$ cat src/rtl/dm_pkg.sv
// dm_pkg: data-memory parameters shared by the store buffer and the memory.
//   DM_ADDR_W  byte address width of the data memory port
//   DM_WORDS   number of 32-bit words in the data memory
//   sb_entry_t one buffered store {word address, data, pc}
//   dm_word_idx() word index of a byte address inside the memory array
package dm_pkg;

  localparam int DM_ADDR_W  = 16;
  localparam int DM_WORDS   = 3072;
  localparam int SB_WADDR_W = DM_ADDR_W - 2;

  typedef struct packed {
    logic [SB_WADDR_W-1:0] waddr;
    logic [31:0]           data;
    logic [31:0]           pc;
  } sb_entry_t;

  function automatic logic [11:0] dm_word_idx(input logic [DM_ADDR_W-1:0] addr);
    return addr[13:2];
  endfunction

endpackage

$ cat src/rtl/store_buffer_match.sv
// store_buffer_match: load-address lookup across the buffered entries.
// Ports:
//   waddr_arr  in  word address of every slot
//   valid      in  occupied-slot mask
//   head       in  head pointer (oldest entry)
//   ld_waddr   in  word address of the current load
//   hit        out any occupied slot matches
//   idx        out slot index of the youngest match (head when no match)
module store_buffer_match
  import dm_pkg::*;
#(
  parameter int DEPTH = 4,
  parameter int AW    = 14
) (
  input  logic [AW-1:0]            waddr_arr [DEPTH],
  input  logic [DEPTH-1:0]         valid,
  input  logic [$clog2(DEPTH)-1:0] head,
  input  logic [AW-1:0]            ld_waddr,
  output logic                     hit,
  output logic [$clog2(DEPTH)-1:0] idx
);

  localparam int PW = $clog2(DEPTH);

  logic [PW-1:0] pos;

  // Walk from the oldest entry toward the tail; a later match overrides an
  // earlier one, so the surviving index is the youngest matching store.
  always_comb begin
    hit = 1'b0;
    idx = head;
    pos = head;
    for (int off = 0; off < DEPTH; off++) begin
      pos = head + PW'(off);
      if (valid[pos] && (waddr_arr[pos] == ld_waddr)) begin
        hit = 1'b1;
        idx = pos;
      end
    end
  end

endmodule

$ cat src/rtl/store_buffer.sv
// store_buffer: posted-write FIFO between execute and the data memory write
// port, with a load-address check so loads never see stale memory data.
// Build option: STORE_BUFFER_FWD_EN -- when defined, ld_data returns the
// youngest matching store; otherwise ld_data is 0 and ld_hit is a conflict
// flag the CPU stalls on.
// Ports:
//   clk, reset                  clock, synchronous active-high reset
//   st_valid/st_ready           store handshake
//   st_addr, st_data, st_pc     store byte address (bits [1:0] ignored), word, pc
//   ld_addr                     load byte address (bits [1:0] ignored)
//   ld_hit, ld_data             load match flag and forwarded data
//   drain_hold                  blocks retirement this cycle
//   dm_we, dm_addr, dm_wd, dm_pc  data memory write port (head entry)
//   count, empty, full          occupancy
module store_buffer
  import dm_pkg::*;
#(
  parameter int DEPTH  = 4,
  parameter int ADDR_W = DM_ADDR_W,
  parameter int DATA_W = 32
) (
  input  logic                     clk,
  input  logic                     reset,
  input  logic                     st_valid,
  output logic                     st_ready,
  input  logic [ADDR_W-1:0]        st_addr,
  input  logic [DATA_W-1:0]        st_data,
  input  logic [31:0]              st_pc,
  input  logic [ADDR_W-1:0]        ld_addr,
  output logic                     ld_hit,
  output logic [DATA_W-1:0]        ld_data,
  input  logic                     drain_hold,
  output logic                     dm_we,
  output logic [ADDR_W-1:0]        dm_addr,
  output logic [DATA_W-1:0]        dm_wd,
  output logic [31:0]              dm_pc,
  output logic [$clog2(DEPTH):0]   count,
  output logic                     empty,
  output logic                     full
);

  localparam int PW = $clog2(DEPTH);
  localparam int CW = PW + 1;
  localparam int AW = ADDR_W - 2;

  logic [PW-1:0]     head_q, head_d;
  logic [PW-1:0]     tail_q, tail_d;
  logic [CW-1:0]     count_q, count_d;

  logic [AW-1:0]     waddr_q [DEPTH];
  logic [DATA_W-1:0] data_q  [DEPTH];
  logic [31:0]       pc_q    [DEPTH];

  logic              push;
  logic              pop;
  logic [DEPTH-1:0]  valid;
  logic [PW-1:0]     offset;
  logic              match_hit;
  logic [PW-1:0]     match_idx;

  assign empty    = (count_q == '0);
  assign full     = (count_q == CW'(DEPTH));
  assign count    = count_q;
  assign st_ready = !full;

  assign push  = st_valid && !full;
  assign dm_we = !empty && !drain_hold;
  assign pop   = dm_we;

  always_comb begin
    head_d  = head_q;
    tail_d  = tail_q;
    count_d = count_q;
    if (push) tail_d = tail_q + 1'b1;
    if (pop)  head_d = head_q + 1'b1;
    count_d = count_q + CW'(push) - CW'(pop);
  end

  always_ff @(posedge clk) begin
    if (reset) begin
      head_q  <= '0;
      tail_q  <= '0;
      count_q <= '0;
    end else begin
      head_q  <= head_d;
      tail_q  <= tail_d;
      count_q <= count_d;
    end
  end

  // Slot storage needs no reset: nothing reads a slot outside the valid window.
  always_ff @(posedge clk) begin
    if (push) begin
      waddr_q[tail_q] <= st_addr[ADDR_W-1:2];
      data_q[tail_q]  <= st_data;
      pc_q[tail_q]    <= st_pc;
    end
  end

  // A slot is occupied when its distance from the head is below count.
  always_comb begin
    valid  = '0;
    offset = '0;
    for (int i = 0; i < DEPTH; i++) begin
      offset   = PW'(i) - head_q;
      valid[i] = ({1'b0, offset} < count_q);
    end
  end

  always_comb begin
    dm_addr = '0;
    dm_wd   = '0;
    dm_pc   = '0;
    if (!empty) begin
      dm_addr = {waddr_q[head_q], 2'b00};
      dm_wd   = data_q[head_q];
      dm_pc   = pc_q[head_q];
    end
  end

  store_buffer_match #(
    .DEPTH (DEPTH),
    .AW    (AW)
  ) u_match (
    .waddr_arr (waddr_q),
    .valid     (valid),
    .head      (head_q),
    .ld_waddr  (ld_addr[ADDR_W-1:2]),
    .hit       (match_hit),
    .idx       (match_idx)
  );

  assign ld_hit = match_hit;

`ifdef STORE_BUFFER_FWD_EN
  assign ld_data = match_hit ? data_q[match_idx] : '0;
`else
  assign ld_data = '0;
  logic unused_idx;
  assign unused_idx = ^match_idx;
`endif

  logic unused_low_bits;
  assign unused_low_bits = ^{st_addr[1:0], ld_addr[1:0]};

`ifndef SYNTHESIS
  always_ff @(posedge clk) begin
    if (!reset && dm_we)
      $display("@%08h: *%08h <= %08h", dm_pc, 32'(dm_addr), dm_wd);
  end
`endif

endmodule

$ cat config.mk
export PLATFORM = asap7
export DESIGN_NAME = store_buffer
export DESIGN_NICKNAME = d
export VERILOG_FILES = /design/src/rtl/dm_pkg.sv /design/src/rtl/store_buffer_match.sv /design/src/rtl/store_buffer.sv
export SDC_FILE = /design/constraint.sdc
export NUM_CORES = 1
export LEC_CHECK = 0
export BUFFER_PORTS_ARGS = -buffer_cell BUFx2_ASAP7_75t_R
export CORE_MARGIN = 1.2
export CORE_UTILIZATION = 40
export CORNER = TC
export DETAILED_ROUTE_END_ITERATION = 7
export RECOVER_POWER = 100
export SETUP_SLACK_MARGIN = 20.0
export SLEW_MARGIN = 20
export SYNTH_ARGS = -nofsm -noshare
export SYNTH_HDL_FRONTEND = slang
export SYNTH_SLANG_ARGS = --single-unit
$ cat constraint.sdc
# times in ps, capacitances in fF
create_clock -name clk -period 400 [get_ports clk]
set_input_delay 40 -clock clk [delete_from_list [all_inputs] [get_ports clk]]
set_output_delay 40 -clock clk [all_outputs]
set_load 2 [all_outputs]
$ cat asap7_excerpts/config.mk
# From asap7/config.mk (excerpt)
# A value set with ?= is a default, which the design's own settings replace.
export DONT_USE_CELLS          = *x1p*_ASAP7* *xp*_ASAP7*
export DONT_USE_CELLS          += SDF* ICG*
export IO_PLACER_H             ?= M4
export IO_PLACER_V             ?= M5
export MIN_ROUTING_LAYER       ?= M2
export MIN_CLK_ROUTING_LAYER   ?= M4
export MAX_ROUTING_LAYER       ?= M7
$ cat asap7_excerpts/tech.lef
# From asap7/lef/asap7_tech_1x_201209.lef (excerpt)
LAYER M1
  TYPE ROUTING ;
  DIRECTION VERTICAL ;
  PITCH 0.036 ;
  WIDTH 0.018 ;
END M1
LAYER M2
  TYPE ROUTING ;
  DIRECTION HORIZONTAL ;
  WIDTH 0.018 ;
  PITCH 0.045 0.036 ;
END M2
LAYER M3
  TYPE ROUTING ;
  DIRECTION VERTICAL ;
  PITCH 0.036 ;
  WIDTH 0.018 ;
END M3
LAYER M4
  TYPE ROUTING ;
  DIRECTION HORIZONTAL ;
  PITCH 0.048 ;
  WIDTH 0.024 ;
END M4
LAYER M5
  TYPE ROUTING ;
  DIRECTION VERTICAL ;
  PITCH 0.048 ;
  WIDTH 0.024 ;
END M5
LAYER M6
  TYPE ROUTING ;
  DIRECTION HORIZONTAL ;
  PITCH 0.064 ;
  WIDTH 0.032 ;
END M6
LAYER M7
  TYPE ROUTING ;
  DIRECTION VERTICAL ;
  PITCH 0.064 ;
  WIDTH 0.032 ;
  TYPE ROUTING ;
  DIRECTION VERTICAL ;
END M7
# From asap7/lef/asap7sc7p5t_28_R_1x_220121a.lef (excerpt)
SITE asap7sc7p5t
  CLASS CORE ;
  SIZE 0.054 BY 0.270 ;
END asap7sc7p5t
$ cat asap7_excerpts/setRC.tcl
# From asap7/setRC.tcl (excerpt)
# kohm/um and fF/um, for estimates until the routed wires are extracted.
set_layer_rc -layer M2 -resistance 4.62311E-02 -capacitance 1.84542E-01
set_layer_rc -layer M3 -resistance 3.63251E-02 -capacitance 1.53955E-01
set_layer_rc -layer M4 -resistance 2.03083E-02 -capacitance 1.89434E-01
set_layer_rc -layer M5 -resistance 1.93005E-02 -capacitance 1.71593E-01
set_layer_rc -layer M6 -resistance 1.18619E-02 -capacitance 1.76146E-01
set_layer_rc -layer M7 -resistance 1.25311E-02 -capacitance 1.47030E-01
set_wire_rc -signal -resistance 3.23151E-02 -capacitance 1.73323E-01
set_wire_rc -clock -resistance 5.13971E-02 -capacitance 1.44549E-01
$ cat asap7_excerpts/cells.lib
/* Excerpt of the cell library that the flow read, with its values unchanged. Cells: for some kinds
   of gate, the type with the most instances after synthesis of run 1. Some cells of the worst setup
   path after synthesis of run 1 are included. Some of that path's arcs have their delay table, with
   only the index points near the path's slews and loads. Where several tables fit an arc's edges,
   the slowest sets its delay; tables that set no delay on this path are left out. The other tables
   are samples, cut to their first index points. Units and nominal conditions, the same in each
   file, are given once. Everything else is left out. */
/* asap7/lib/NLDM/asap7sc7p5t_AO_RVT_TT_nldm_211120.lib.gz */
library (asap7sc7p5t_AO_RVT_TT_nldm_211120) {
  delay_model : table_lookup;
  capacitive_load_unit (1,ff);
  leakage_power_unit : "1pW";
  time_unit : "1ps";
  voltage_unit : "1V";
  nom_temperature : 25;
  nom_voltage : 0.7;
  operating_conditions (PVT_0P7V_25C) {
    process : 1;
    temperature : 25;
    voltage : 0.7;
  }
  power_lut_template (power_template_7x7_x1) {
    variable_1 : input_transition_time;
    variable_2 : total_output_net_capacitance;
  }
  cell (AO21x1_ASAP7_75t_R) {
    area : 0.08748;
    leakage_power () {
      value : 121.333;
    }
    pin (Y) {
      direction : output;
      function : "(A1 * A2) + (B)";
      max_capacitance : 46.08;
      internal_power () {
        related_pin : "B";
        when : "(!A1 * !A2)";
        rise_power (power_template_7x7_x1) {
          index_1 ("5, 10, 20");
          index_2 ("0.72, 1.44, 2.88");
          values ( \
            "0.101072, 0.105126, 0.108445", \
            "0.096912, 0.100737, 0.104178", \
            "0.092836, 0.0960597, 0.100402" \
          );
        }
      }
    }
    pin (A1) {
      direction : input;
      capacitance : 0.556025;
      rise_capacitance : 0.556025;
      fall_capacitance : 0.547479;
    }
    pin (A2) {
      direction : input;
      capacitance : 0.57002;
      rise_capacitance : 0.57002;
      fall_capacitance : 0.56961;
    }
    pin (B) {
      direction : input;
      capacitance : 0.570737;
      rise_capacitance : 0.56451;
      fall_capacitance : 0.570737;
    }
  }
}
/* asap7/lib/NLDM/asap7sc7p5t_INVBUF_RVT_TT_nldm_220122.lib.gz */
library (asap7sc7p5t_INVBUF_RVT_TT_nldm_211120) {
  lu_table_template (delay_template_7x7_x1) {
    variable_1 : input_net_transition;
    variable_2 : total_output_net_capacitance;
  }
  cell (BUFx6f_ASAP7_75t_R) {
    area : 0.1458;
    pin (Y) {
      direction : output;
      function : "A";
      max_capacitance : 184.32;
      timing () {
        related_pin : "A";
        timing_sense : positive_unate;
        timing_type : combinational;
        cell_rise (delay_template_7x7_x1) {
          index_1 ("10, 20, 40");
          index_2 ("2.88, 5.76");
          values ( \
            "16.4199, 18.8364", \
            "19.7255, 22.1322", \
            "24.7103, 27.1907" \
          );
        }
      }
    }
    pin (A) {
      direction : input;
      capacitance : 1.20287;
      rise_capacitance : 1.20169;
      fall_capacitance : 1.20287;
    }
  }
}
/* asap7/lib/NLDM/asap7sc7p5t_SEQ_RVT_TT_nldm_220123.lib */
library (asap7sc7p5t_SEQ_RVT_TT_nldm_220123) {
  power_lut_template (passive_power_template_7x1) {
    variable_1 : input_transition_time;
  }
  cell (DFFHQNx1_ASAP7_75t_R) {
    area : 0.2916;
    leakage_power () {
      value : 229.737;
    }
    pin (QN) {
      direction : output;
      function : "IQN";
      max_capacitance : 46.08;
    }
    pin (CLK) {
      direction : input;
      capacitance : 0.474736;
      rise_capacitance : 0.474467;
      fall_capacitance : 0.474736;
      internal_power () {
        when : "(!D * !QN)";
        fall_power (passive_power_template_7x1) {
          index_1 ("5, 10");
          values ( \
            "0.573837, 0.570405" \
          );
        }
      }
    }
    pin (D) {
      direction : input;
      capacitance : 0.558822;
      rise_capacitance : 0.558822;
      fall_capacitance : 0.555706;
    }
    ff (IQN,IQNN) {
      clocked_on : "CLK";
      next_state : "!D";
    }
  }
}
/* asap7/lib/NLDM/asap7sc7p5t_SIMPLE_RVT_TT_nldm_211120.lib.gz */
library (asap7sc7p5t_SIMPLE_RVT_TT_nldm_211120) {
  lu_table_template (delay_template_7x7_x1) {
    variable_1 : input_net_transition;
    variable_2 : total_output_net_capacitance;
  }
  cell (AND4x1_ASAP7_75t_R) {
    area : 0.10206;
    pin (Y) {
      direction : output;
      function : "(A * B * C * D)";
      max_capacitance : 46.08;
      timing () {
        related_pin : "A";
        timing_sense : positive_unate;
        timing_type : combinational;
        cell_fall (delay_template_7x7_x1) {
          index_1 ("20, 40, 80");
          index_2 ("0.72, 1.44, 2.88");
          values ( \
            "19.2464, 21.9244, 26.8142", \
            "23.9069, 26.7609, 31.7755", \
            "30.2835, 33.293, 38.4223" \
          );
        }
      }
    }
    pin (A) {
      direction : input;
      capacitance : 0.59462;
      rise_capacitance : 0.593463;
      fall_capacitance : 0.59462;
    }
    pin (B) {
      direction : input;
      capacitance : 0.552521;
      rise_capacitance : 0.552521;
      fall_capacitance : 0.541169;
    }
    pin (C) {
      direction : input;
      capacitance : 0.549304;
      rise_capacitance : 0.549304;
      fall_capacitance : 0.53609;
    }
    pin (D) {
      direction : input;
      capacitance : 0.567779;
      rise_capacitance : 0.567779;
      fall_capacitance : 0.554802;
    }
  }
  cell (NAND2x1_ASAP7_75t_R) {
    area : 0.08748;
    pin (Y) {
      direction : output;
      function : "(!A) + (!B)";
      max_capacitance : 46.08;
      timing () {
        related_pin : "A";
        timing_sense : negative_unate;
        timing_type : combinational;
        cell_fall (delay_template_7x7_x1) {
          index_1 ("10, 20, 40");
          index_2 ("0.72, 1.44");
          values ( \
            "8.81233, 10.9406", \
            "10.6367, 13.1409", \
            "13.2224, 16.3091" \
          );
        }
      }
    }
    pin (A) {
      direction : input;
      capacitance : 0.990183;
      rise_capacitance : 0.990183;
      fall_capacitance : 0.953971;
    }
    pin (B) {
      direction : input;
      capacitance : 0.990331;
      rise_capacitance : 0.988843;
      fall_capacitance : 0.990331;
    }
  }
  cell (NOR2x1_ASAP7_75t_R) {
    area : 0.08748;
    leakage_power () {
      value : 82.0628;
    }
    pin (Y) {
      direction : output;
      function : "(!A * !B)";
      max_capacitance : 46.08;
    }
    pin (A) {
      direction : input;
      capacitance : 1.00136;
      rise_capacitance : 0.963743;
      fall_capacitance : 1.00136;
    }
    pin (B) {
      direction : input;
      capacitance : 1.01718;
      rise_capacitance : 1.01718;
      fall_capacitance : 1.01471;
    }
  }
  cell (OR4x2_ASAP7_75t_R) {
    area : 0.11664;
    pin (Y) {
      direction : output;
      function : "(A) + (B) + (C) + (D)";
      max_capacitance : 92.16;
      timing () {
        related_pin : "A";
        timing_sense : positive_unate;
        timing_type : combinational;
        cell_fall (delay_template_7x7_x1) {
          index_1 ("5, 10");
          index_2 ("1.44, 2.88");
          values ( \
            "40.6412, 45.3534", \
            "41.4652, 46.1792" \
          );
        }
      }
    }
    pin (A) {
      direction : input;
      capacitance : 0.594252;
      rise_capacitance : 0.594252;
      fall_capacitance : 0.593237;
    }
    pin (B) {
      direction : input;
      capacitance : 0.551577;
      rise_capacitance : 0.539858;
      fall_capacitance : 0.551577;
    }
    pin (C) {
      direction : input;
      capacitance : 0.548324;
      rise_capacitance : 0.536945;
      fall_capacitance : 0.548324;
    }
    pin (D) {
      direction : input;
      capacitance : 0.565738;
      rise_capacitance : 0.553435;
      fall_capacitance : 0.565738;
    }
  }
  cell (XOR2x2_ASAP7_75t_R) {
    area : 0.16038;
    pin (Y) {
      direction : output;
      function : "(A * !B) + (!A * B)";
      max_capacitance : 92.16;
      timing () {
        related_pin : "B";
        timing_sense : negative_unate;
        timing_type : combinational;
        when : "A";
        cell_rise (delay_template_7x7_x1) {
          index_1 ("5, 10, 20");
          index_2 ("1.44, 2.88, 5.76");
          values ( \
            "32.5345, 36.3248, 42.84", \
            "34.2749, 38.0655, 44.5554", \
            "37.7394, 41.5295, 48.0387" \
          );
        }
      }
    }
    pin (A) {
      direction : input;
      capacitance : 0.920837;
      rise_capacitance : 0.839147;
      fall_capacitance : 0.920837;
    }
    pin (B) {
      direction : input;
      capacitance : 0.972031;
      rise_capacitance : 0.972031;
      fall_capacitance : 0.964337;
    }
  }
}
# Yosys cells after proc, flatten, opt, wreduce, memory -nomap -nowiden
# Memories as Yosys holds them, arrays and structs flattened. A register that Yosys moved wholly into a read port is not among the register bits.
# Cells that the tools add are included.
# totals
out_inout_bits,120
mem_count,2
mem_bits_rw,256
inputBits,100
register_bits,63
wordCells,90
# memory_table
memory,depth,width,rd,rd_clocked_by_memory_dff,write_ports,line_no,rtl
data_q,4,32,1,1,1,store_buffer.sv:51,logic [DATA_W-1:0] data_q [DEPTH];
pc_q,4,32,1,1,1,store_buffer.sv:52,logic [31:0] pc_q [DEPTH];
# classes
n_lt_le_gt_ge,14
n_reduce_logical,11
bitwise,5
addsub,10
eq_ne,5
mux,36
# ops
operator,n
$mux W14,9
$bmux W14 S2,4
$mux W32,2
$bwmux W56,1
$eq A14 B14 Y1,4
$demux W14 S2,1
$mux W16,1
$ge A3 B3 Y1 const B,5
$not A2 Y3,5
$lt A2 B3 Y1,4
$lt A2 B3 Y1 const B,4
$mux W1,10
$bmux W1 S2,4
$mux W2,4
$logic_and A1 B1 Y1,7
$add A2 B1 Y2 const B,2
$add A2 B2 Y2 const B,2
$sub A1 B2 Y2 const A,2
$sub A2 B2 Y2 const A,2
$add A3 B1 Y3,1
$eq A3 B3 Y1 const B,1
$logic_not A1 Y1,3
$logic_not A3 Y1,1
$lt A3 B1 Y1 const B,1
$sub A3 B1 Y3,1

# Logic depth before layout (Yosys ltp)
# Gate-level depths: netlist of run 1.
# depth
ltp_word,10
depth_mapped,10
depth_no_buf,7

# By module
# A second synthesis of run 1 with hierarchy kept.
# unflattened
hier_cells,2244
hier_area_um2,272.573
# modules_own_cells
mod,seq_area_each_um2,area_each_um2,instances,cells_per_inst
store_buffer,93.604,223.803,1,1767
store_buffer_match,0.000,48.770,1,477

# Worst setup path after synthesis of run 1
# Ideal clock, no wire load.
# synth_path
kind,flip-flop to output port
startpoint,reg head_q[1]
endpoint,out ld_hit
arrival_time_ps,297.8
slack_ps,62.2
path_stages_with_launch,11
t_required_ps,360.0
n_path_buf,3
path_cell_list,DFFHQNx1 BUFx12f BUFx12f BUFx6f NAND2x1 OA211x2 AO21x1 XOR2x2 AOI221x1 AND4x1 OR4x2
# synth_between
elab_chain_len,10
elab_cells_between_ends,47
cone_classes,7 x add/sub; 4 x order compare; 4 x eq/ne; 24 x mux; 4 x bitwise; 4 x reduce/logical
# synth_lines
item,line_no,rtl
start: declaration,store_buffer.sv:46,"logic [PW-1:0] head_q, head_d;"
start signal: assignment,store_buffer.sv:81,head_q <= '0;
start signal: assignment,store_buffer.sv:85,head_q <= head_d;
$add A2 B1 Y2 or $not A2 Y3 (tied branches),"store_buffer_match.sv:34, store_buffer_match.sv:35",
$not A2 Y3 (implied by the code) or $bmux W14 S2 (tied branches),store_buffer_match.sv:35,if (valid[pos] && (waddr_arr[pos] == ld_waddr)) begin
$bmux W14 S2 or $mux W14 (tied branches),store_buffer_match.sv:35,
$mux W14 (implied by the code),store_buffer_match.sv:35,
$mux W14 (implied by the code) or $eq A14 B14 Y1 (tied branches),store_buffer_match.sv:35,
$eq A14 B14 Y1 or $logic_and A1 B1 Y1 (tied branches),store_buffer_match.sv:35,
$logic_and A1 B1 Y1 or $mux W1 (tied branches),store_buffer_match.sv:35,
$mux W1 (2 in a row),store_buffer_match.sv:35,
$mux W1 *,store_buffer_match.sv:35,
end: declaration,store_buffer.sv:30,"output logic ld_hit,"
# Every way passes the cells marked *; elsewhere a longest branch is shown, timed or not. The select of a mux whose other input is x is not followed.

# Final worst setup path of run 1
# layout_path
startpoint,reg head_q[0]
endpoint,out ld_hit
# Same word-level chain as after synthesis.

# The excerpt's cells in the synthesized netlist of run 1
# synth_cell_usage
cell,n,total_area_um2
AO21x1,375,32.805
DFFHQNx1,321,93.604
NOR2x1,321,28.081
NAND2x1,152,13.297
BUFx6f,19,2.770
AND4x1,14,1.429
XOR2x2,11,1.764
OR4x2,1,0.117
other types (29),762,71.413
all cells,1976,245.279

# Worst setup path after synthesis of run 1, arc by arc
# Ideal clock, no wire load.
# synth_launch
kind,flip-flop to output port
launch_clock_arrival_ps,0.0
# synth_arcs
cell,pins,edge_in_out,in_slew_ps,fanout,load_cap_fF,arc_delay_ps,out_arrival_ps
DFFHQNx1,CLK to QN,rise to rise,0.0,1,2.34,55.0,55.0
BUFx12f,A to Y,rise to rise,32.6,7,11.83,26.0,81.0
BUFx12f,A to Y,rise to rise,14.8,10,7.05,19.1,100.1
BUFx6f,A to Y,rise to rise,10.5,10,5.44,18.7,118.8
NAND2x1,A to Y,rise to fall,12.3,2,0.95,9.9,128.8
OA211x2,B to Y,fall to fall,16.8,1,0.57,36.6,165.4
AO21x1,B to Y,fall to fall,12.6,1,0.96,23.8,189.2
XOR2x2,B to Y,fall to rise,11.8,1,0.87,33.4,222.6
AOI221x1,C to Y,rise to fall,10.5,1,0.59,11.2,233.8
AND4x1,A to Y,fall to fall,29.8,1,0.59,21.0,254.8
OR4x2,A to Y,fall to fall,8.0,1,2.00,43.0,297.8
# synth_path_end
arrival_time_ps,297.8
t_required_ps,360.0
slack_ps,62.2

==> run metrics, run 1 <==
TritonCTS clock tree done; failing checks negative setup slack; switch share ~31%; cell mode on critical path AND4x1; status complete, but fails checks; sequential share of the synthesized area between 30% and 40%; commonest non-fill, non-tap cell in the layout AO21x1; total CTS buffers 20; Hold Fails Final Rpt 0; Cell Area, Synth ~250 µm²; most frequent cells in the layout AO21x1, BUFx2, NOR2x1; Pwr Total 4.63 mW; PwrDens ~15000 mW/mm²; commonest register cell after synthesis DFFHQNx1; Synth Register Bits approximately 320; Via Count 18200; FF-to-FF path depth 9; worst r2r src count[0]; Hold Crit Class in2reg; HPWL after DPL approximately 3400 µm; Die Height 27.2 µm; Crit Path Category reg2out; all-layer global routing usage approximately 8.6%; CP bufs+invs 2; die width around 27 µm; Critical Path Sink Type primary output; area of the multi-input gates ~130 µm²; CP Launch Type flop; total clock sinks about 320; DRT antenna net count 0; fraction of layout cells with a size suffix above 1 between 40% and 50%; Synthesis Warnings 1; Remaining DRCs 0; clk buf depth 3; Logic pwr share between 40% and 50%; drt initial violations ~360; hold path depth 4; wire length per cell 2.24 µm; Peak Freq ~2100 MHz; Worst Hold Path EP waddr_q[30]; Worst-Margin Slew approximately 270 ps; CORE AREA 606 µm²; r2r endpoint pc_q[2][28]; antenna fix cells 0; Root Driver BUFx8; max_cap viols 0; post-synthesis cell count just under 2000; max-slew violations 0; CP max stage delay 65 ps; Worst EP required between 300 and 400 ps; placed cell area ~260 µm²; crit path launch head_q[0]; TNS Setup -157 ps; min-delay src st_addr[4]; Cell Chain, Critical Path BUFx10, OA211x2, AO21x1, XNOR2x2, AND4x1, AND4x1, OR4x2, BUFx6f; Sequential Power Share 39.4%; PnR worst setup slack -79.7 ps; VDD IR max 4.12 mV; Routed WL about 5800 µm; routed vias/inst 6.99; total global routing overflow 0; Leak approximately 300 nW; clock transition at the registers of the reported paths between 15 and 20 ps; largest net degree at the start of global routing just under 80; RSZ-0062 raised after global routing true; final cycle utilization of the critical path 120%; crit path max fanout 63; CP arrival 440 ps; IO Port Bufs between 150 and 200; clock network fraction of design power between 15 and 20%; Die ar. around 740 µm²; post-layout min period ~480 ps; Setup Skew between 10 and 15 ps; design area ~300 µm²; crit path max-delay cell type DFFHQNx2; minimum hold slack 6.67 ps; Distinct cells, synth 37; Worst-Skew Late Latency around 96 ps; syn_area_per_cell about 0.12 µm²; row count between 90 and 100; H-tree levels 1; Net count, final about 2500; gp weighted congestion 0.565; Initial Utilization roughly 40%; async set-reset flop share out of synthesis 0%; switching pwr 1.44 mW; fillcell total 3081; number of global-route vias before repair 16900; Top Family by Delay on Critical Path compound AO/OA/AOI/OAI gates; DR pass1 iterations 4; flop2flop setup slack -17 ps; register area between 90 and 100 µm²; P&R area growth vs syn 25.6%; first-pass GRT wire length between 8000 and 9000 µm; Pint roughly 3.2 mW; Final setup violation count 26; num ports 220; Worst slew margin 16.2%
==> worst min-delay path: cells and delay by family <==
family          cells  cell delay (ps)
compound gates      1               21
buf+inv             3               51
==> power by group through the flow <==
stage | Combinational, mW | Clock (mW) | Sequential, mW
after CTS | 1.81 | 0.804 | 1.82
final | 2.01 | 0.794 | 1.83
after floorplan | 1.46 | 0 | 1.82
after global routing | 2.11 | 0.831 | 1.85
after global placement | 1.66 | 0 | 1.85
after detailed placement | 1.68 | 0 | 1.85
==> sequential cells by signal, indices dropped and copies added (netlist names), named ones only <==
| name | count |
|---|---|
| data_q | 128 |
| pc_q | 128 |
| waddr_q | 56 |
| count | 3 |
| head_q | 2 |
| tail_q | 2 |
==> cell type report <==
type	instances	share of cell area, %
Tap cell	182	1.72
Tie cell	34	0.483
Sequential cell	321	30.4
Clock inverter	3	0.251
Clock buffer	30	2.70
Multi-Input combinational cell	1305	42.2
Timing Repair inverter	2	0.0568
Inverter	165	2.42
Timing Repair Buffer	562	19.7
==> per-layer routing <==
metal	up-vias	global-route usage (%)	wire, µm
M1	7321	-	-
M2	9852	19.5	2330
M3	879	18.3	2900
M4	159	1.90	456
M5	0	1.56	154
M6	0	0	0
M7	-	0	0
==> how the worst max path moves through the flow <==
stage,endpoint,slack [ps],cells after the start
2_1_floorplan,ld_hit,62,10
3_3_place_gp,ld_hit,15,9
3_5_place_dp,ld_hit,14,9
4_1_cts,ld_hit,-75,10
5_1_grt,ld_hit,-86,10
6_report,ld_hit,-80,8
==> synth_stat cells (2+ instances only) <==
library cell	n	area share (%)
AND2x2	59	2.1
AND2x4	2	0.12
AND3x1	16	0.57
AND4x1	14	0.58
AO211x2	2	0.19
AO21x1	375	13
AO221x1	3	0.18
AOI211x1	5	0.36
AOI21x1	25	1.2
BUFx12f	3	0.32
BUFx2	120	3.6
BUFx3	25	0.89
BUFx4f	17	0.81
BUFx6f	19	1.1
DFFHQNx1	321	38
INVx1	160	2.9
INVx2	3	0.071
NAND2x1	152	5.4
NOR2x1	321	11
OA211x2	159	7.6
OA21x2	81	3.4
OAI21x1	6	0.29
OAI22x1	3	0.18
OR3x1	5	0.18
XNOR2x1	2	0.14
XNOR2x2	57	3.7
XOR2x2	11	0.72
==> per-stage QoR <==
| step | instances | util [%] | worst slack [ps] |
|---|---|---|---|
| finish | 2604 | 50.8 | -79.7 |
| floorplan | 2009 | - | 62.2 |
| global placement | 2231 | 42.1 | 15.1 |
| CTS | 2522 | 47.4 | -75.0 |
| global route | 2604 | 50.8 | -86.4 |
| detailed placement | 2231 | 42.1 | 14.2 |
==> logic make-up after synthesis <==
family	synth area share, %
AOI/OAI and AO/OA	27.0
xor gates and xnor gates	4.59
buffers and inverters	9.72
DFF	38.2
other	0.0178
and+or+nand+nor	20.6
==> repair_timing <==
item | in CTS | in global routing
hold endpoints to repair | 321 | 0
setup buffers | 18 | 43
gates resized for setup | 71 | 319
pin swaps | 4 | 67
cloned | 10 | 39
hold buffers | 230 | 0
endpoints found under the setup margin | 79 | 76
Power figures use the tool's default switching activity.
==> inputs of run 2 (changes only) <==
BUFFER_PORTS_ARGS = -buffer_cell BUFx4_ASAP7_75t_R   (was -buffer_cell BUFx2_ASAP7_75t_R)
CAP_MARGIN = 5   (was default)
CORE_UTILIZATION = 35   (was 40)
==> run metrics, run 2 (synthesized netlist as in run 1, its figures left out) <==
status complete, but fails checks; Worst Hold Path EP head_q[0]; all-layer global routing usage 7.70%; min-delay src reset; Die ar. 834 µm²; Via Count 17900; flop2flop setup slack ~13 ps; routed length on M4 396 µm; most frequent cells in the layout AO21x1, NOR2x1, DFFHQNx1; Logic pwr share a little over two fifths; crit path max fanout between 60 and 70; worst r2r src count[0]; Root Driver BUFx8; largest registers data_q (128), pc_q (128), waddr_q (56); design area 311 µm²; commonest non-fill, non-tap cell in the layout AO21x1; post-layout min period 483 ps; routed vias/inst 6.86; FF-to-FF path depth 9; max_cap viols 0; placed insts 2332; cell mode on critical path AND4x1; CP max stage delay 66 ps; clock network fraction of design power roughly 16%; Leak 313 nW; IO Port Bufs 181; Worst-Skew Late Latency 93 ps; number of global-route vias before repair between 15000 and 20000; VDD IR max a little over 6 mV; Sequential Power Share approximately 41%; P&R area growth vs syn 27.0%; Initial Utilization between 30% and 40%; PnR worst setup slack -82.6 ps; total clock sinks around 320; Placement Setup Slack about 9.4 ps; max layer used M5; gp weighted congestion about 0.56; CP arrival approximately 440 ps; CP Launch Type flop; final cycle utilization of the critical path 121%; PwrDens 14600 mW/mm²; Pint between 3 and 4 mW; drt initial violations 280; switch share about a third; Final setup violation count a little under 60; Peak Freq 2070 MHz; Cell Chain, Critical Path BUFx10, OA211x2, AO21x1, XNOR2x2, AND4x1, AND4x1, OR4x2, BUFx6f; WL M2 around 2300 µm; RSZ-0062 raised after global routing true; crit path max-delay cell type OA211x2; clk buf depth 3; num ports 220; DRT antenna net count 0; first-pass GRT wire length 8470 µm; fraction of layout cells with a size suffix above 1 about 43%; Worst EP required roughly 360 ps; die width between 20 and 30 µm; TritonCTS clock tree done; Worst-Margin Slew ~180 ps; Setup Skew between 9 and 10 ps; row count slightly below 100; Crit Path Category reg2out; hold path depth 4; CORE AREA ~690 µm²; Hold Crit Class in2reg; placed cell area around 260 µm²; routed wl M3 2920 µm; Remaining DRCs 0; Hold Fails Final Rpt 0; DR pass1 iterations 4; r2r endpoint waddr_q[51]; switching pwr around 1.4 mW; H-tree levels 1; HPWL after DPL between 3000 and 4000 µm; max-slew violations 0; Die Height between 20 and 30 µm; Critical Path Sink Type primary output; wire length per cell 2.24 µm; Routed WL between 5000 and 6000 µm; non-filler instance count after layout about 2600; total global routing overflow 0; failing checks negative setup slack; Net count, final 2449; total CTS buffers 20; clock transition at the registers of the reported paths roughly 16 ps; Worst slew margin 45.2%; largest net degree at the start of global routing 65; antenna fix cells 0
[run 2: changes by cell type in the layout (fill, tap and decap cells not counted), sizes merged]
cell,previous run,this run
INV,168,169
BUF,592,527
CKINVDC,2,3
[run 2: worst max-delay path: cells and delay by family (launching register included)]
family | cells | cell delay (ps)
DFF | 1 | 65
and+or+nand+nor | 3 | 81
AOI/OAI and AO/OA | 2 | 90
buffers and inverters | 2 | 57
xor gates and xnor gates | 1 | 28
[run 2: final cells by class]
cell class | instances | area, µm²
timing repair inverter | 2 | 0.335
multi-input combinational | 1305 | 133
tie | 34 | 1.49
tap | 243 | 7.09
fill | 3349 | 380
timing repair buffer | 500 | 59.7
clock buffer | 27 | 7.16
inverter | 165 | 7.48
clock inverter | 5 | 1.22
sequential | 321 | 93.7
[run 2: metrics by stage]
stage / total power [mW] / hold slack [ps] / TNS, ps / util, %
detailed placement: 3.60 / 59.6 / 0 / 38.3
global route: 4.72 / 0.365 / -1932 / 45.0
floorplan: 3.28 / 34.7 / 0 / -
CTS: 4.41 / 0.474 / -99.2 / 42.3
global placement: 3.58 / 59.0 / 0 / 38.3
finish: 4.56 / 4.36 / -587 / 45.0
[run 2: worst max path at each step]
stage / from / end / slack (ps) / depth (start not counted)
detailed placement: head_q[1] / ld_hit / 9 / 10
global route: head_q[1] / ld_hit / -93 / 10
CTS: head_q[1] / ld_hit / -82 / 10
finish: head_q[0] / ld_hit / -83 / 8
global placement: head_q[1] / ld_hit / 12 / 10
floorplan: head_q[1] / ld_hit / 62 / 10
[run 2: per-layer routing]
layer	up-vias	track usage, %
M7	-	0
M6	0	0
M5	0	1.69
M4	179	1.64
M3	762	16.4
M2	9722	17.6
M1	7195	-
[run 2: power by group through the flow]
stage / clock, mW / combinational [mW] / sequential [mW]
finish: 0.733 / 1.98 / 1.85
global route: 0.774 / 2.08 / 1.87
CTS: 0.746 / 1.84 / 1.83
detailed placement: 0 / 1.75 / 1.85
global placement: 0 / 1.73 / 1.85
floorplan: 0 / 1.46 / 1.82
[run 2: timing repair]
action,4_1_cts,5_1_grt
pin swaps,45,123
endpoints found under the hold margin,321,0
hold buffers,160,0
cloned,6,31
setup buffers,13,28
endpoints found under the setup margin,81,78
resized for setup,143,319
==> inputs of run 3 (changes only) <==
SETUP_SLACK_MARGIN = 15.0   (was 20.0)
==> run metrics, run 3 (synthesized netlist as in run 1, its figures left out) <==
Root Driver BUFx8; Worst slew margin between 30 and 40%; clock transition at the registers of the reported paths roughly 15 ps; post-layout min period between 400 and 500 ps; HPWL after DPL 3740 µm; clock network fraction of design power ~16%; TritonCTS clock tree done; H-tree levels 1; Die Height ~29 µm; row count 97; number of global-route vias before repair between 15000 and 20000; largest registers data_q (128), pc_q (128), waddr_q (56); final cycle utilization of the critical path 120%; fillcell total roughly 3300; Pint 3.09 mW; total global routing overflow 0; switching pwr about 1.4 mW; placed insts 2332; hold path depth 4; die width approximately 29 µm; DR pass1 iterations 6; Remaining DRCs 0; Initial Utilization 35.5%; antenna fix cells 0; non-filler instance count after layout 2600; DRT antenna net count 0; RSZ-0062 raised after global routing true; max_cap viols 0; IO Port Bufs roughly 180; largest net degree at the start of global routing 65; Routed WL 5780 µm; Leak 305 nW; CP arrival about 440 ps; clk buf depth 3; area of the multi-input gates 130 µm²; most frequent cells in the layout AO21x1, NOR2x1, DFFHQNx1; Via Count approximately 18000; Worst-Margin Slew 215 ps; Net count, final around 2400; P&R area growth vs syn 25.1%; commonest non-fill, non-tap cell in the layout AO21x1; drt initial violations ~330; VDD IR max 6.12 mV; num ports between 200 and 250; Logic pwr share 43.0%; minimum hold slack approximately 4.4 ps; Hold Crit Class in2reg; all-layer global routing usage 7.59%; gp weighted congestion between 0.5 and 0.6; CORE AREA 692 µm²; Sequential Power Share roughly two fifths; status complete, but fails checks; FF-to-FF path depth 10; crit path max fanout 63; Hold Fails Final Rpt 0; Placement Setup Slack around 9.4 ps; Worst EP required around 360 ps; routed vias/inst approximately 6.9; register area approximately 94 µm²; Worst-Skew Late Latency about 93 ps; PwrDens 14700 mW/mm²; Final setup violation count 69; wire length per cell between 2 and 2.5 µm; CP Launch Type flop; max-slew violations 0; total clock sinks 321; first-pass GRT wire length around 8400 µm; PnR worst setup slack -81.5 ps; Setup Skew ~9.7 ps; switch share 31.5%; Critical Path Sink Type primary output; failing checks negative setup slack; Crit Path Category reg2out; Peak Freq just over 2000 MHz; Die ar. about 830 µm²; fraction of layout cells with a size suffix above 1 between 40% and 50%; total CTS buffers 20
[run 3: worst max-delay path, stage by stage (launching register included)]
cell and delay [ps]:
DFFHQNx2 65, BUFx10 36, OA211x2 66, AO21x1 25, XNOR2x2 28, AND4x1 17
AND4x1 17, OR4x2 47, BUFx6f 20
[run 3: metal layers]
metal,vias to the layer above,routed length (µm),global-route usage [%]
M7,-,0,0
M6,0,0,0
M5,0,208,1.75
M4,179,419,1.59
M3,846,2870,16.1
M2,9684,2290,17.3
M1,7191,-,-
[run 3: final cells by class]
| cell class | count | area share [%] |
|---|---|---|
| clock buffers | 27 | 2.33 |
| clock inverters | 5 | 0.399 |
| inverters | 165 | 2.44 |
| multi-input cells | 1305 | 42.5 |
| flip-flops and latches | 321 | 30.5 |
| well taps | 243 | 2.31 |
| tie cells | 34 | 0.485 |
| repair buffers | 498 | 18.9 |
| repair inverters | 2 | 0.0998 |
[run 3: through the flow]
stage	util (%)	total power [mW]	instance area, µm²	TNS (ps)
6_report	44.4	4.50	307	-1106
5_1_grt	44.4	4.66	307	-2364
4_1_cts	41.8	4.38	289	-99.2
3_5_place_dp	38.3	3.60	265	0
3_3_place_gp	38.3	3.58	265	0
2_1_floorplan	-	3.28	247	0
[run 3: power by group through the flow]
stage	clock (mW)	sequential [mW]	combinational, mW
after floorplan	0	1.82	1.46
after global placement	0	1.85	1.73
after detailed placement	0	1.85	1.75
after CTS	0.746	1.82	1.81
after global routing	0.774	1.85	2.03
final	0.733	1.83	1.94
[run 3: repair_timing]
item | in CTS | in global routing
pin swaps | 9 | 100
gates resized for setup | 65 | 309
cloned | 2 | 35
setup buffers | 13 | 27
hold buffers | 160 | 0
endpoints found under the setup margin | 79 | 76
endpoints found under the hold margin | 321 | 0
[run 3: worst paths after layout]
| path | start | end | slack, ps |
|---|---|---|---|
| max reg2reg | count[0] | data_q[1][31] | 18 |
| min reg2reg | pc_q[2][9] | pc_q[2][9] | 72 |
| max | head_q[0] | ld_hit | -82 |
| min | reset | head_q[0] | 4 |
